[config.mk]
export PLATFORM = asap7
export DESIGN_NAME = ex_hazard_sched
export DESIGN_NICKNAME = d
export VERILOG_FILES = /design/src/rtl/ex_hazard_sched.sv
export SDC_FILE = /design/constraint.sdc
export NUM_CORES = 1
export LEC_CHECK = 0
export ABC_AREA = 1
export BUFFER_PORTS_ARGS = -buffer_cell BUFx2_ASAP7_75t_R
export CORE_MARGIN = 1
export CORE_UTILIZATION = 44
export CORNER = TC
export DETAILED_ROUTE_END_ITERATION = 10
export GPL_TIMING_DRIVEN = 0
export HOLD_SLACK_MARGIN = 6.0
export PLACE_DENSITY = 0.82
export SLEW_MARGIN = 5
export SYNTH_ARGS = -nofsm -noshare
export SYNTH_HDL_FRONTEND = slang
export SYNTH_SLANG_ARGS = --single-unit
[constraint.sdc]
# times in ps, capacitances in fF
create_clock -name clk_i -period 355 [get_ports clk_i]
set_input_delay 106.5 -clock clk_i [delete_from_list [all_inputs] [get_ports clk_i]]
set_output_delay 106.5 -clock clk_i [all_outputs]
set_load 0.5 [all_outputs]
[src/rtl/ex_hazard_sched.sv]
// EX-stage hazard controller: operand forwarding, load-use/redirect stall+flush, MUL/DIV start/done sequencing with watchdog.
// Optional perf counters are built when HZD_PERF_CNT_EN is defined; otherwise the counter ports read 0.
module ex_hazard_sched #(
    parameter int MD_TIMEOUT = 64
) (
    input  logic        clk_i,
    input  logic        rst_i,
    input  logic [4:0]  RS1_D_i,
    input  logic [4:0]  RS2_D_i,
    input  logic [4:0]  RS1_E_i,
    input  logic [4:0]  RS2_E_i,
    input  logic [4:0]  RD_E_i,
    input  logic [1:0]  RSLTSRC_E_i,
    input  logic [4:0]  RD_M_i,
    input  logic        REGWRT_M_i,
    input  logic [4:0]  RD_W_i,
    input  logic        REGWRT_W_i,
    input  logic [1:0]  PCSRC_E_i,
    input  logic        MULDIV_E_i,
    input  logic        MD_DONE_i,
    output logic        MD_START_o,
    output logic [1:0]  FRWRDA_E_o,
    output logic [1:0]  FRWRDB_E_o,
    output logic        STALL_F_o,
    output logic        STALL_D_o,
    output logic        STALL_E_o,
    output logic        FLUSH_D_o,
    output logic        FLUSH_E_o,
    output logic        BUSY_o,
    output logic        MD_ERR_o,
    output logic [31:0] STALL_CNT_o,
    output logic [31:0] FLUSH_CNT_o
);

    typedef enum logic {S_IDLE = 1'b0, S_BUSY = 1'b1} state_t;

    localparam int CW = (MD_TIMEOUT > 2) ? $clog2(MD_TIMEOUT) : 1;
    localparam logic [CW-1:0] TO_LAST = CW'(MD_TIMEOUT - 1);

    state_t        r_state, w_state_nxt;
    logic [CW-1:0] r_to_cnt, w_to_cnt_nxt;
    logic          r_md_err, w_md_err_nxt;
    logic          w_md_start, w_md_stall;
    logic          w_load_use, w_redirect;

    // M-stage result is newer than W, so it wins when both match
    always_comb begin
        FRWRDA_E_o = 2'b00;
        if (REGWRT_M_i && RD_M_i != 5'd0 && RD_M_i == RS1_E_i)      FRWRDA_E_o = 2'b10;
        else if (REGWRT_W_i && RD_W_i != 5'd0 && RD_W_i == RS1_E_i) FRWRDA_E_o = 2'b01;
    end

    always_comb begin
        FRWRDB_E_o = 2'b00;
        if (REGWRT_M_i && RD_M_i != 5'd0 && RD_M_i == RS2_E_i)      FRWRDB_E_o = 2'b10;
        else if (REGWRT_W_i && RD_W_i != 5'd0 && RD_W_i == RS2_E_i) FRWRDB_E_o = 2'b01;
    end

    always_ff @(posedge clk_i or negedge rst_i) begin
        if (!rst_i) begin
            r_state  <= S_IDLE;
            r_to_cnt <= '0;
            r_md_err <= 1'b0;
        end else begin
            r_state  <= w_state_nxt;
            r_to_cnt <= w_to_cnt_nxt;
            r_md_err <= w_md_err_nxt;
        end
    end

    always_comb begin
        w_state_nxt  = r_state;
        w_to_cnt_nxt = r_to_cnt;
        w_md_err_nxt = r_md_err;
        w_md_start   = 1'b0;
        w_md_stall   = 1'b0;
        case (r_state)
            S_IDLE: begin
                // a taken branch in E squashes the MUL/DIV, so never launch it
                if (MULDIV_E_i && PCSRC_E_i == 2'b00) begin
                    w_md_start   = 1'b1;
                    w_md_stall   = 1'b1;
                    w_state_nxt  = S_BUSY;
                    w_to_cnt_nxt = '0;
                end
            end
            S_BUSY: begin
                if (MD_DONE_i) begin
                    w_state_nxt = S_IDLE;
                end else begin
                    w_md_stall = 1'b1;
                    if (r_to_cnt == TO_LAST) begin
                        w_state_nxt  = S_IDLE;
                        w_md_err_nxt = 1'b1;
                    end else begin
                        w_to_cnt_nxt = r_to_cnt + 1'b1;
                    end
                end
            end
            default: w_state_nxt = S_IDLE;
        endcase
    end

    assign w_load_use = (RSLTSRC_E_i == 2'b01) && (RD_E_i != 5'd0) &&
                        ((RD_E_i == RS1_D_i) || (RD_E_i == RS2_D_i));
    assign w_redirect = (PCSRC_E_i != 2'b00);

    // MUL/DIV occupancy holds E, so it dominates both load-use and redirect
    assign MD_START_o = rst_i & w_md_start;
    assign STALL_F_o  = rst_i & (w_md_stall | (w_load_use & ~w_redirect));
    assign STALL_D_o  = rst_i & (w_md_stall | (w_load_use & ~w_redirect));
    assign STALL_E_o  = rst_i & w_md_stall;
    assign FLUSH_D_o  = rst_i & ~w_md_stall & w_redirect;
    assign FLUSH_E_o  = rst_i & ~w_md_stall & (w_redirect | w_load_use);
    assign BUSY_o     = rst_i & (r_state == S_BUSY);
    assign MD_ERR_o   = r_md_err;

`ifdef HZD_PERF_CNT_EN
    logic [31:0] r_stall_cnt, r_flush_cnt;

    always_ff @(posedge clk_i or negedge rst_i) begin
        if (!rst_i) begin
            r_stall_cnt <= '0;
            r_flush_cnt <= '0;
        end else begin
            if (STALL_D_o && r_stall_cnt != 32'hFFFF_FFFF)
                r_stall_cnt <= r_stall_cnt + 32'd1;
            if ((FLUSH_D_o || FLUSH_E_o) && r_flush_cnt != 32'hFFFF_FFFF)
                r_flush_cnt <= r_flush_cnt + 32'd1;
        end
    end

    assign STALL_CNT_o = r_stall_cnt;
    assign FLUSH_CNT_o = r_flush_cnt;
`else
    assign STALL_CNT_o = 32'h0;
    assign FLUSH_CNT_o = 32'h0;
`endif

endmodule

==> impl_table.tex, run 1 <==
\begin{tabular}{lr}
\hline
Metric & Value \\
\hline
\multicolumn{2}{l}{\textbf{Place}} \\
Final estimated routing congestion in global placement & 0.5210 \\
Worst-case setup slack after placement & -50.12 ps \\
Dpl cells & 382 \\
Instance area at placement & 31.45 um2 \\
Detailed placement HPWL & 438.4 um \\
Number of buffers inserted by port buffering & 56 \\
\multicolumn{2}{l}{\textbf{Synthesis}} \\
Top cells by instance count after synthesis & 65 x BUFx2\_ASAP7\_75t\_R, 21 x XNOR2x2\_ASAP7\_75t\_R, 18 x NOR2x1\_ASAP7\_75t\_R \\
Total number of yosys warnings & 1 \\
Most common flop cell mapped by yosys & DFFASRHQNx1\_ASAP7\_75t\_R \\
Biggest area consumer among synthesized cells & BUFx2\_ASAP7\_75t\_R \\
Async set or reset register ratio after synthesis & 100.0\% \\
Cell count after synthesis & 204 \\
Post-synthesis cell type count & 28 \\
Flip-flop and latch count after synthesis & 8 \\
Ranking of synthesized cells by area & BUFx2\_ASAP7\_75t\_R 21\%, XNOR2x2\_ASAP7\_75t\_R 15\%, DFFASRHQNx1\_ASAP7\_75t\_R 13\%, NAND3x1\_ASAP7\_75t\_R 7.0\%, NOR2x1\_ASAP7\_75t\_R 6.9\% \\
Most repeated cell in the gate-level netlist after synthesis & BUFx2\_ASAP7\_75t\_R \\
Post-synth top area share & 20.79\% \\
Sequential element share of the synthesized area & 13.31\% \\
Post-Syn Area & 22.79 um2 \\
Syn Area/Cell & 0.1117 um2 \\
\multicolumn{2}{l}{\textbf{Global routing}} \\
All-layer global routing usage & 7.201\% \\
Wire length of the first global-routing pass & 798 um \\
Maximum number of pins on one net before global-route repair & 14 \\
GRT Residual Overflow & 0 \\
Via count of the first global-routing pass & 1911 \\
\multicolumn{2}{l}{\textbf{Cells and area}} \\
Layout Utilization & 66.23\% \\
Area growth, synth to finish & 45.42\% \\
Fraction of layout cells with a size suffix above 1 & 53.43\% \\
Area of all placed cells without fillers & 33.14 um2 \\
Filler-free cell count of the finished design & 387 \\
\# nets final & 382 \\
\# diodes & 0 \\
\multicolumn{2}{l}{\textbf{STA}} \\
Setup repair after global routing missed its margin & true \\
Number of hold violations in the final report & 0 \\
Transition time at the pin with the least slew margin & 99.94 ps \\
Setup TNS & -4.644 ps \\
Worst clock skew & 1.988 ps \\
Worst slew margin relative to its limit & 68.77\% \\
Final setup margin & -4.644 ps \\
Fmax & 2781 MHz \\
Final period utilization & 101.3\% \\
Worst hold slack after final layout & 67.50 ps \\
Number of pins exceeding their max-slew limit in the final report & 0 \\
Final worst path period need & 359.6 ps \\
Final setup viols & 1 \\
\multicolumn{2}{l}{\textbf{Worst setup path}} \\
Path depth of the worst reg2reg path & 6 \\
Element type at the critical path start & input pin \\
Launching instance or port of the critical path & RD\_E\_i[2] \\
Largest driver fanout on the critical path & 3 \\
Critical path destination & FLUSH\_E\_o \\
Worst setup path category & input pin to primary output \\
Critical register-to-register path endpoint & r\_to\_cnt[2]\$\_DFFE\_PN0P\_ \\
Data arrival time at the worst-slack endpoint & 253 ps \\
Worst R2R Start & r\_to\_cnt[0]\$\_DFFE\_PN0P\_ \\
Setup slack on the worst flop-to-flop path & 108 ps \\
Worst EP required & 249 ps \\
Critical Path End Type & primary output \\
\multicolumn{2}{l}{\textbf{Detailed routing}} \\
Antenna violation net count after detailed routing & 0 \\
Routed wire length & 485 um \\
M3 WL post-DR & 246 um \\
Violation count after the first detailed-route iteration & 2 \\
DRC Markers & 0 \\
Routed wirelength normalized by instance count & 1.253 um \\
Avg Vias per Cell & 4.656 \\
Detailed-routing wirelength on M2 & 132 um \\
Via total after detailed routing & 1802 \\
Routed wire length on M4 & 62 um \\
Number of iterations in the first detailed-routing pass & 2 \\
\multicolumn{2}{l}{\textbf{Pwr}} \\
Worst IR Drop VDD & 0.7847 mV \\
Final total power & 114.4 uW \\
PD cells & 3452 mW/mm2 \\
Switching power & 43.35 uW \\
Cell-internal power & 71.04 uW \\
Clk network pwr share & 15.8\% \\
LEAKAGE & 29.19 nW \\
Relative contribution of sequential cells to total power & 20.4\% \\
Share of power burned in combinational logic & 63.8\% \\
Switch share & 37.89\% \\
\multicolumn{2}{l}{\textbf{Clock tree}} \\
Num CTS Buffers & 3 \\
Sinks on the clock net & 8 \\
TritonCTS clock tree & done \\
Number of H-tree levels & 1 \\
Number of hold buffers added after CTS & 0 \\
Clock root cell & BUFx2\_ASAP7\_75t\_R \\
Source-to-sink clock delay at the later pin of the worst-skew pair & 38 ps \\
Clock edge transition at the registers on the reported setup and hold paths & 16 ps \\
Maximum buffer depth of the clock tree & 2 \\
\multicolumn{2}{l}{\textbf{Floorplanning}} \\
Ports & 121 \\
Die extent in x & 9.196 um \\
Starting utilization of the core area & 45.54\% \\
Core Footprint & 50.04 um2 \\
Total Die Area & 84.57 um2 \\
Die Y-Extent & 9.196 um \\
Rows & 26 \\
\multicolumn{2}{l}{\textbf{Run status}} \\
Run status & finished with violations \\
Failing checks & negative setup slack \\
\multicolumn{2}{l}{\textbf{Run}} \\
Max-cap check violation count & 0 \\
\multicolumn{2}{l}{\textbf{Hold path}} \\
Class of the tightest hold or removal check & register to register \\
\hline
\end{tabular}
cell usage in the layout (no fill, tap or decap), types with 8 or more instances in the layout:
| cell | Yosys | final |
|---|---|---|
| XOR2x2_ASAP7_75t_R | 9 | 9 |
| XNOR2x2_ASAP7_75t_R | 21 | 21 |
| BUFx3_ASAP7_75t_R | 1 | 9 |
| NAND2x1_ASAP7_75t_R | 12 | 12 |
| INVx1_ASAP7_75t_R | 11 | 10 |
| TIELOx1_ASAP7_75t_R | 1 | 64 |
| NOR2x1_ASAP7_75t_R | 18 | 17 |
| BUFx2_ASAP7_75t_R | 65 | 108 |
| DFFASRHQNx1_ASAP7_75t_R | 8 | 8 |
| TIEHIx1_ASAP7_75t_R | 1 | 8 |
| OAI21x1_ASAP7_75t_R | 9 | 9 |
| NAND3x1_ASAP7_75t_R | 10 | 10 |
| AND3x1_ASAP7_75t_R | 8 | 8 |
kinds of logic after synthesis:
group / after synthesis / share of synthesized area [%]
buf+inv: 81 / 25.02
compound gates: 20 / 9.661
xor+xnor: 30 / 21.11
simple gates: 63 / 30.52
other cells: 2 / 0.3839
flops: 8 / 13.31
critical path: stages:
cell	delay (ps)
BUFx6f_ASAP7_75t_R	13
XNOR2x2_ASAP7_75t_R	34
NAND2x1_ASAP7_75t_R	17
NOR3x1_ASAP7_75t_R	15
OAI21x1_ASAP7_75t_R	18
BUFx3_ASAP7_75t_R	21
AOI21x1_ASAP7_75t_R	9
BUFx3_ASAP7_75t_R	19
how the worst min path moves through the flow:
| stage | start | to | slack, ps | cells after the start |
|---|---|---|---|---|
| after floorplan | MD_ERR_o$_DFFE_PN0P_ | MD_ERR_o$_DFFE_PN0P_ | 66 | 2 |
| after global placement | MD_ERR_o$_DFFE_PN0P_ | MD_ERR_o$_DFFE_PN0P_ | 68 | 2 |
| after detailed placement | MD_ERR_o$_DFFE_PN0P_ | MD_ERR_o$_DFFE_PN0P_ | 68 | 2 |
| after CTS | MD_ERR_o$_DFFE_PN0P_ | MD_ERR_o$_DFFE_PN0P_ | 68 | 2 |
| after global routing | MD_ERR_o$_DFFE_PN0P_ | MD_ERR_o$_DFFE_PN0P_ | 69 | 2 |
| final | MD_ERR_o$_DFFE_PN0P_ | MD_ERR_o$_DFFE_PN0P_ | 68 | 2 |
state kept, by name, indices dropped and copies added (netlist names):
name and flops:
r_state 1, MD_ERR_o 1, r_to_cnt 6
routing by layer:
layer	up-vias	track usage (%)	share of wire (%)
M5	0	3.428	9.1
M7	-	0	0
M4	75	5.136	13
M1	761	-	-
M6	0	0	0
M2	822	10.47	27
M3	144	16.08	51
power by group through the flow:
| stage | Sequential, mW | Clock, mW | Combinational [mW] |
|---|---|---|---|
| 3_5_place_dp | 0.0237 | 0 | 0.0671 |
| 4_1_cts | 0.0234 | 0.0180 | 0.0716 |
| 6_report | 0.0233 | 0.0181 | 0.0730 |
| 3_3_place_gp | 0.0236 | 0 | 0.0664 |
| 5_1_grt | 0.0235 | 0.0186 | 0.0768 |
| 2_1_floorplan | 0.0234 | 0 | 0.0504 |
cell type report:
class / count / area (um2)
tap: 52 / 1.516
fill: 286 / 16.90
clock buffer: 3 / 0.2187
tie: 72 / 3.149
inverter: 14 / 0.7436
sequential: 8 / 3.033
multi-input combinational: 113 / 14.03
buffer: 65 / 4.811
timing repair buffer: 60 / 5.642
repair_timing:
item,CTS,global route
pin swaps,15,10
gates resized for setup,34,8
endpoints found under the setup margin,5,5
setup buffers,4,0
Power figures use the tool's default switching activity.
==> run 2: changes to the inputs <==
- CTS_BUF_LIST: default -> BUFx16f_ASAP7_75t_R
==> run 2 against run 1 <==
  * The run still ends with negative setup slack unresolved
  * Sequential cell count did not move
  * Critical endpoint unchanged
  * Die area did not move
  * Global-route usage rose by 0.21 points
  * Cell area rose by 2.0%
  * Critical path depth did not move
==> impl_table.tex, run 2 (synthesis results as in run 1) <==
\begin{tabular}{lr}
\hline
Metric & Value \\
\hline
\multicolumn{2}{l}{\textbf{Run status}} \\
Run status & finished with violations \\
Failing checks & negative setup slack \\
\multicolumn{2}{l}{\textbf{Detailed routing}} \\
Routed wire length on M4 & 62 um \\
Detailed-routing wirelength on M2 & 129 um \\
Routed wire length & 493 um \\
Number of iterations in the first detailed-routing pass & 3 \\
Avg Vias per Cell & 4.666 \\
Violation count after the first detailed-route iteration & 3 \\
Via total after detailed routing & 1801 \\
M3 WL post-DR & 257 um \\
DRC Markers & 0 \\
Routed wirelength normalized by instance count & 1.277 um \\
Antenna violation net count after detailed routing & 0 \\
\multicolumn{2}{l}{\textbf{Worst setup path}} \\
Critical Path End Type & primary output \\
Worst setup path category & input pin to primary output \\
Element type at the critical path start & input pin \\
Worst EP required & 249 ps \\
Data arrival time at the worst-slack endpoint & 253 ps \\
Largest driver fanout on the critical path & 3 \\
\multicolumn{2}{l}{\textbf{Global routing}} \\
GRT Residual Overflow & 0 \\
Via count of the first global-routing pass & 1921 \\
Maximum number of pins on one net before global-route repair & 14 \\
All-layer global routing usage & 7.411\% \\
Wire length of the first global-routing pass & 811 um \\
\multicolumn{2}{l}{\textbf{Place}} \\
Instance area at placement & 31.45 um2 \\
Detailed placement HPWL & 438.4 um \\
Final estimated routing congestion in global placement & 0.5210 \\
Number of buffers inserted by port buffering & 56 \\
Worst-case setup slack after placement & -50.12 ps \\
Dpl cells & 382 \\
\multicolumn{2}{l}{\textbf{STA}} \\
Number of pins exceeding their max-slew limit in the final report & 0 \\
Setup TNS & -4.132 ps \\
Final period utilization & 101.2\% \\
Worst clock skew & 0.9821 ps \\
Final setup viols & 1 \\
Worst slew margin relative to its limit & 69.89\% \\
Final worst path period need & 359.1 ps \\
Transition time at the pin with the least slew margin & 96.34 ps \\
Number of hold violations in the final report & 0 \\
Setup repair after global routing missed its margin & true \\
Fmax & 2784 MHz \\
Final setup margin & -4.132 ps \\
\multicolumn{2}{l}{\textbf{Run}} \\
Max-cap check violation count & 0 \\
\multicolumn{2}{l}{\textbf{Clock tree}} \\
Clock edge transition at the registers on the reported setup and hold paths & 7 ps \\
Maximum buffer depth of the clock tree & 2 \\
Num CTS Buffers & 3 \\
Sinks on the clock net & 8 \\
Source-to-sink clock delay at the later pin of the worst-skew pair & 35 ps \\
TritonCTS clock tree & done \\
Number of H-tree levels & 1 \\
Clock root cell & BUFx16f\_ASAP7\_75t\_R \\
Number of hold buffers added after CTS & 0 \\
\multicolumn{2}{l}{\textbf{Cells and area}} \\
Area growth, synth to finish & 48.30\% \\
Filler cells & 282 \\
\# diodes & 0 \\
\# nets final & 381 \\
Filler-free cell count of the finished design & 386 \\
Area of the multi-input gates & 14.03 um2 \\
Fraction of layout cells with a size suffix above 1 & 53.29\% \\
Max FFs per register & 6 \\
Highest-count cells in the layout ignoring fill and taps & 105 x BUFx2\_ASAP7\_75t\_R, 64 x TIELOx1\_ASAP7\_75t\_R, 21 x XNOR2x2\_ASAP7\_75t\_R, 17 x NOR2x1\_ASAP7\_75t\_R, 12 x NAND2x1\_ASAP7\_75t\_R \\
Area of all placed cells without fillers & 33.80 um2 \\
Register with the most flip-flops & r\_to\_cnt \\
Most common cell after layout, fill and taps aside & BUFx2\_ASAP7\_75t\_R \\
Sequential cell area & 3.033 um2 \\
\multicolumn{2}{l}{\textbf{Floorplanning}} \\
Rows & 26 \\
Total Die Area & 84.57 um2 \\
Starting utilization of the core area & 45.54\% \\
Ports & 121 \\
Die extent in x & 9.196 um \\
Core Footprint & 50.04 um2 \\
Die Y-Extent & 9.196 um \\
\multicolumn{2}{l}{\textbf{Pwr}} \\
LEAKAGE & 30.37 nW \\
Worst IR Drop VDD & 1.311 mV \\
PD cells & 4985 mW/mm2 \\
Final total power & 168.5 uW \\
\multicolumn{2}{l}{\textbf{Hold path}} \\
Class of the tightest hold or removal check & register to register \\
\hline
\end{tabular}
## run 2: changes by cell type in the layout (fill, tap and decap cells not counted)
cell                 previous run  this run
BUFx3_ASAP7_75t_R               9         8
BUFx16f_ASAP7_75t_R             0         3
BUFx2_ASAP7_75t_R             108       105
## run 2: worst paths after layout
check	startpoint	endpoint	slack (ps)	depth (start not counted)
max in group asynchronous	rst_i	r_to_cnt[3]$_DFFE_PN0P_	265	1
min	MD_ERR_o$_DFFE_PN0P_	MD_ERR_o$_DFFE_PN0P_	68	2
min in group asynchronous	rst_i	MD_ERR_o$_DFFE_PN0P_	77	1
max	RD_E_i[2]	FLUSH_E_o	-4	8
min reg2reg	MD_ERR_o$_DFFE_PN0P_	MD_ERR_o$_DFFE_PN0P_	68	2
max reg2reg	r_to_cnt[2]$_DFFE_PN0P_	r_to_cnt[3]$_DFFE_PN0P_	102	6
## run 2: cell type report
cell class / instances / share of cell area [%]
multi-input combinational: 113 / 41.50
timing repair buffer: 59 / 16.44
buffer: 65 / 14.24
tie: 72 / 9.318
sequential: 8 / 8.973
tap: 52 / 4.487
clock buffer: 3 / 2.847
inverter: 14 / 2.200
## run 2: per-layer routing
metal | up-vias | GRT usage (%) | part of all wire, %
M2 | 824 | 10.55 | 26
M3 | 142 | 16.67 | 52
M6 | 0 | 0 | 0
M5 | 0 | 3.626 | 8.9
M4 | 76 | 5.278 | 13
M1 | 759 | - | -
M7 | - | 0 | 0
## run 2: power by group
group / internal (mW) / total [mW] / switching (mW)
clock network: 0.0582 / 0.0725 / 0.0143
logic: 0.0424 / 0.0725 / 0.0300
registers: 0.0198 / 0.0235 / 0.00366
## run 2: repair_timing
| action | CTS | global route |
|---|---|---|
| setup buffers | 3 | 0 |
| pin swaps | 16 | 10 |
| endpoints found under the setup margin | 5 | 6 |
| resized for setup | 34 | 8 |
## run 2: metrics by stage
step	hold slack, ps	util, %
2_1_floorplan	66.37	-
3_3_place_gp	68.00	62.85
3_5_place_dp	68.30	62.85
4_1_cts	68.46	67.25
5_1_grt	69.75	67.54
6_report	68.10	67.54
## run 2: critical path, cell delays in order
cell and delay, ps:
BUFx6f_ASAP7_75t_R 13, XNOR2x2_ASAP7_75t_R 34, NAND2x1_ASAP7_75t_R 17, NOR3x1_ASAP7_75t_R 15, OAI21x1_ASAP7_75t_R 18, BUFx3_ASAP7_75t_R 21
AOI21x1_ASAP7_75t_R 9, BUFx3_ASAP7_75t_R 19
==> run 3: changes to the inputs <==
==> constraint.sdc (replaced) <==
# times in ps, capacitances in fF
create_clock -name clk_i -period 355 [get_ports clk_i]
set_input_delay 17.75 -clock clk_i [delete_from_list [all_inputs] [get_ports clk_i]]
set_output_delay 17.75 -clock clk_i [all_outputs]
set_load 0.5 [all_outputs]
==> run 3 against run 2 <==
  * The run now ends clean
  * Critical path depth up 1
  * Clock skew is essentially flat
  * Combinational power fell by 5.9%
  * Maximum frequency increased by 23%
  * Critical path type is now register to primary output
  * Highest routed layer unchanged
  * Sequential cell count unchanged
==> impl_table.tex, run 3 (synthesis results as in run 1) <==
\begin{tabular}{lr}
\hline
Metric & Value \\
\hline
\multicolumn{2}{l}{\textbf{Run status}} \\
Run status & complete, no violations \\
\multicolumn{2}{l}{\textbf{Clock tree}} \\
TritonCTS clock tree & done \\
Num CTS Buffers & 3 \\
Source-to-sink clock delay at the later pin of the worst-skew pair & 35 ps \\
Clock edge transition at the registers on the reported setup and hold paths & 7 ps \\
Number of H-tree levels & 1 \\
Clock root cell & BUFx16f\_ASAP7\_75t\_R \\
Maximum buffer depth of the clock tree & 2 \\
Post-CTS repair timing setup buffer count & 0 \\
Sinks on the clock net & 8 \\
\multicolumn{2}{l}{\textbf{Detailed routing}} \\
Violation count after the first detailed-route iteration & 4 \\
Antenna violation net count after detailed routing & 0 \\
Routed wirelength normalized by instance count & 1.233 um \\
Via total after detailed routing & 1798 \\
Number of iterations in the first detailed-routing pass & 3 \\
Routed wire length & 477 um \\
Avg Vias per Cell & 4.646 \\
Routed wire length on M4 & 62 um \\
DRC Markers & 0 \\
M3 WL post-DR & 241 um \\
Detailed-routing wirelength on M2 & 125 um \\
\multicolumn{2}{l}{\textbf{Pwr}} \\
Final total power & 164.4 uW \\
LEAKAGE & 27.91 nW \\
Worst IR Drop VDD & 1.386 mV \\
PD cells & 5048 mW/mm2 \\
\multicolumn{2}{l}{\textbf{Place}} \\
Final estimated routing congestion in global placement & 0.5210 \\
Number of buffers inserted by port buffering & 56 \\
Detailed placement HPWL & 438.4 um \\
\multicolumn{2}{l}{\textbf{Hold path}} \\
Origin of the worst min-delay path & MD\_DONE\_i \\
Hold EP & MD\_ERR\_o\$\_DFFE\_PN0P\_ \\
Hold Path Stages & 3 \\
Class of the tightest hold or removal check & input pin to register \\
\multicolumn{2}{l}{\textbf{STA}} \\
Worst clock skew & 1.021 ps \\
Final setup viols & 0 \\
Final worst path period need & 292.2 ps \\
Number of pins exceeding their max-slew limit in the final report & 0 \\
Transition time at the pin with the least slew margin & 96.25 ps \\
Number of hold violations in the final report & 0 \\
Setup repair after global routing missed its margin & false \\
Setup TNS & 0 ps \\
Fmax & 3423 MHz \\
Worst slew margin relative to its limit & 69.92\% \\
Final period utilization & 82.30\% \\
\multicolumn{2}{l}{\textbf{Run}} \\
Max-cap check violation count & 0 \\
\multicolumn{2}{l}{\textbf{Cells and area}} \\
Highest-count cells in the layout ignoring fill and taps & 123 x BUFx2\_ASAP7\_75t\_R, 64 x TIELOx1\_ASAP7\_75t\_R, 21 x XNOR2x2\_ASAP7\_75t\_R, 18 x NOR2x1\_ASAP7\_75t\_R, 12 x NAND2x1\_ASAP7\_75t\_R \\
Fraction of layout cells with a size suffix above 1 & 52.84\% \\
Max FFs per register & 6 \\
Filler cells & 291 \\
\# diodes & 0 \\
Register with the most flip-flops & r\_to\_cnt \\
Most common cell after layout, fill and taps aside & BUFx2\_ASAP7\_75t\_R \\
Area growth, synth to finish & 42.86\% \\
\# nets final & 382 \\
\multicolumn{2}{l}{\textbf{Worst setup path}} \\
Element type at the critical path start & register \\
Cells along the critical path & BUFx6f > AND3x1 > BUFx3 > NOR2x1 > INVx1 > NAND2x1 > OAI21x1 > BUFx2 > BUFx2 \\
Data arrival time at the worst-slack endpoint & 274 ps \\
Master of the slowest instance on the critical path & DFFASRHQNx1\_ASAP7\_75t\_R \\
Path depth of the worst reg2reg path & 6 \\
Critical Path End Type & primary output \\
Worst path max stage delay & 58 ps \\
Largest driver fanout on the critical path & 8 \\
Worst R2R Start & r\_to\_cnt[2]\$\_DFFE\_PN0P\_ \\
Worst EP required & 337 ps \\
Critical register-to-register path endpoint & r\_to\_cnt[3]\$\_DFFE\_PN0P\_ \\
Setup slack on the worst flop-to-flop path & 103 ps \\
Worst setup path category & register to primary output \\
Most frequent CP cell & BUFx2\_ASAP7\_75t\_R \\
\multicolumn{2}{l}{\textbf{Floorplanning}} \\
Die extent in x & 9.196 um \\
Total Die Area & 84.57 um2 \\
Die Y-Extent & 9.196 um \\
Core Footprint & 50.04 um2 \\
Rows & 26 \\
Ports & 121 \\
Starting utilization of the core area & 45.54\% \\
\multicolumn{2}{l}{\textbf{Global routing}} \\
Via count of the first global-routing pass & 1892 \\
Maximum number of pins on one net before global-route repair & 9 \\
All-layer global routing usage & 7.193\% \\
GRT Residual Overflow & 0 \\
Wire length of the first global-routing pass & 789 um \\
\hline
\end{tabular}
run 3: cell count changes in the layout (fill, tap and decap cells not counted):
cell                 delta
INVx2_ASAP7_75t_R       -1
BUFx4f_ASAP7_75t_R      -2
NOR2x2_ASAP7_75t_R      -1
BUFx2_ASAP7_75t_R      +18
BUFx6f_ASAP7_75t_R      -4
BUFx12f_ASAP7_75t_R     -4
BUFx3_ASAP7_75t_R       -7
INVx1_ASAP7_75t_R       +1
NOR2x1_ASAP7_75t_R      +1
run 3: where the power goes:
part / internal (mW) / switching [mW]
sequential: 0.0198 / 0.00369
combinational: 0.0385 / 0.0297
clock: 0.0582 / 0.0144
total: 0.116 / 0.0479
run 3: metal layers:
layer	part of all wire, %	vias up	track usage [%]
M3	51	143	15.78
M6	0	0	0
M2	26	820	10.29
M1	-	761	-
M5	9.9	0	4.024
M7	0	-	0
M4	13	74	5.088
run 3: area by class of cell:
| class | count | area, um2 | area share [%] |
|---|---|---|---|
| Inverter | 14 | 0.7290 | 2.239 |
| Tie cell | 72 | 3.149 | 9.673 |
| Timing Repair Buffer | 58 | 4.228 | 12.99 |
| Multi-Input combinational cell | 113 | 13.97 | 42.90 |
| Sequential cell | 8 | 3.033 | 9.315 |
| Clock buffer | 3 | 0.9623 | 2.956 |
| Tap cell | 52 | 1.516 | 4.657 |
| Buffer | 67 | 4.972 | 15.27 |
run 3: what timing repair did:
| action | 4_1_cts | 5_1_grt |
|---|---|---|
| endpoints found under the hold margin | 8 | 0 |
| hold buffers | 2 | 0 |
| gates resized for setup | 0 | 0 |
run 3: worst max-delay path by stage:
stage / slack [ps] / cells after the start / start / endpoint
after floorplan: 123 / 6 / r_to_cnt[0]$_DFFE_PN0P_ / r_to_cnt[0]$_DFFE_PN0P_
after global placement: 102 / 9 / r_state$_DFF_PN0_ / STALL_F_o
after detailed placement: 98 / 9 / r_state$_DFF_PN0_ / STALL_F_o
after CTS: 62 / 9 / r_state$_DFF_PN0_ / STALL_F_o
after global routing: 51 / 9 / r_state$_DFF_PN0_ / STALL_F_o
final: 63 / 9 / r_state$_DFF_PN0_ / STALL_F_o
run 3: critical path, delay by kind of cell, from the launching register on:
kind                   cells  cell delay [ps]
buffers and inverters      5              106
and+or+nand+nor            3               57
AOI/OAI and AO/OA          1               16
DFF                        1               58
run 3: metrics by stage:
stage	area [um2]	instances	setup WS [ps]	hold slack, ps	util (%)
after floorplan	25.85	274	123.5	-3.413	-
after global placement	31.45	382	101.7	24.30	62.85
after detailed placement	31.45	382	98.04	24.23	62.85
after CTS	32.56	387	62.21	19.01	65.06
after global routing	32.56	387	51.35	19.96	65.06
final	32.56	387	62.84	19.59	65.06
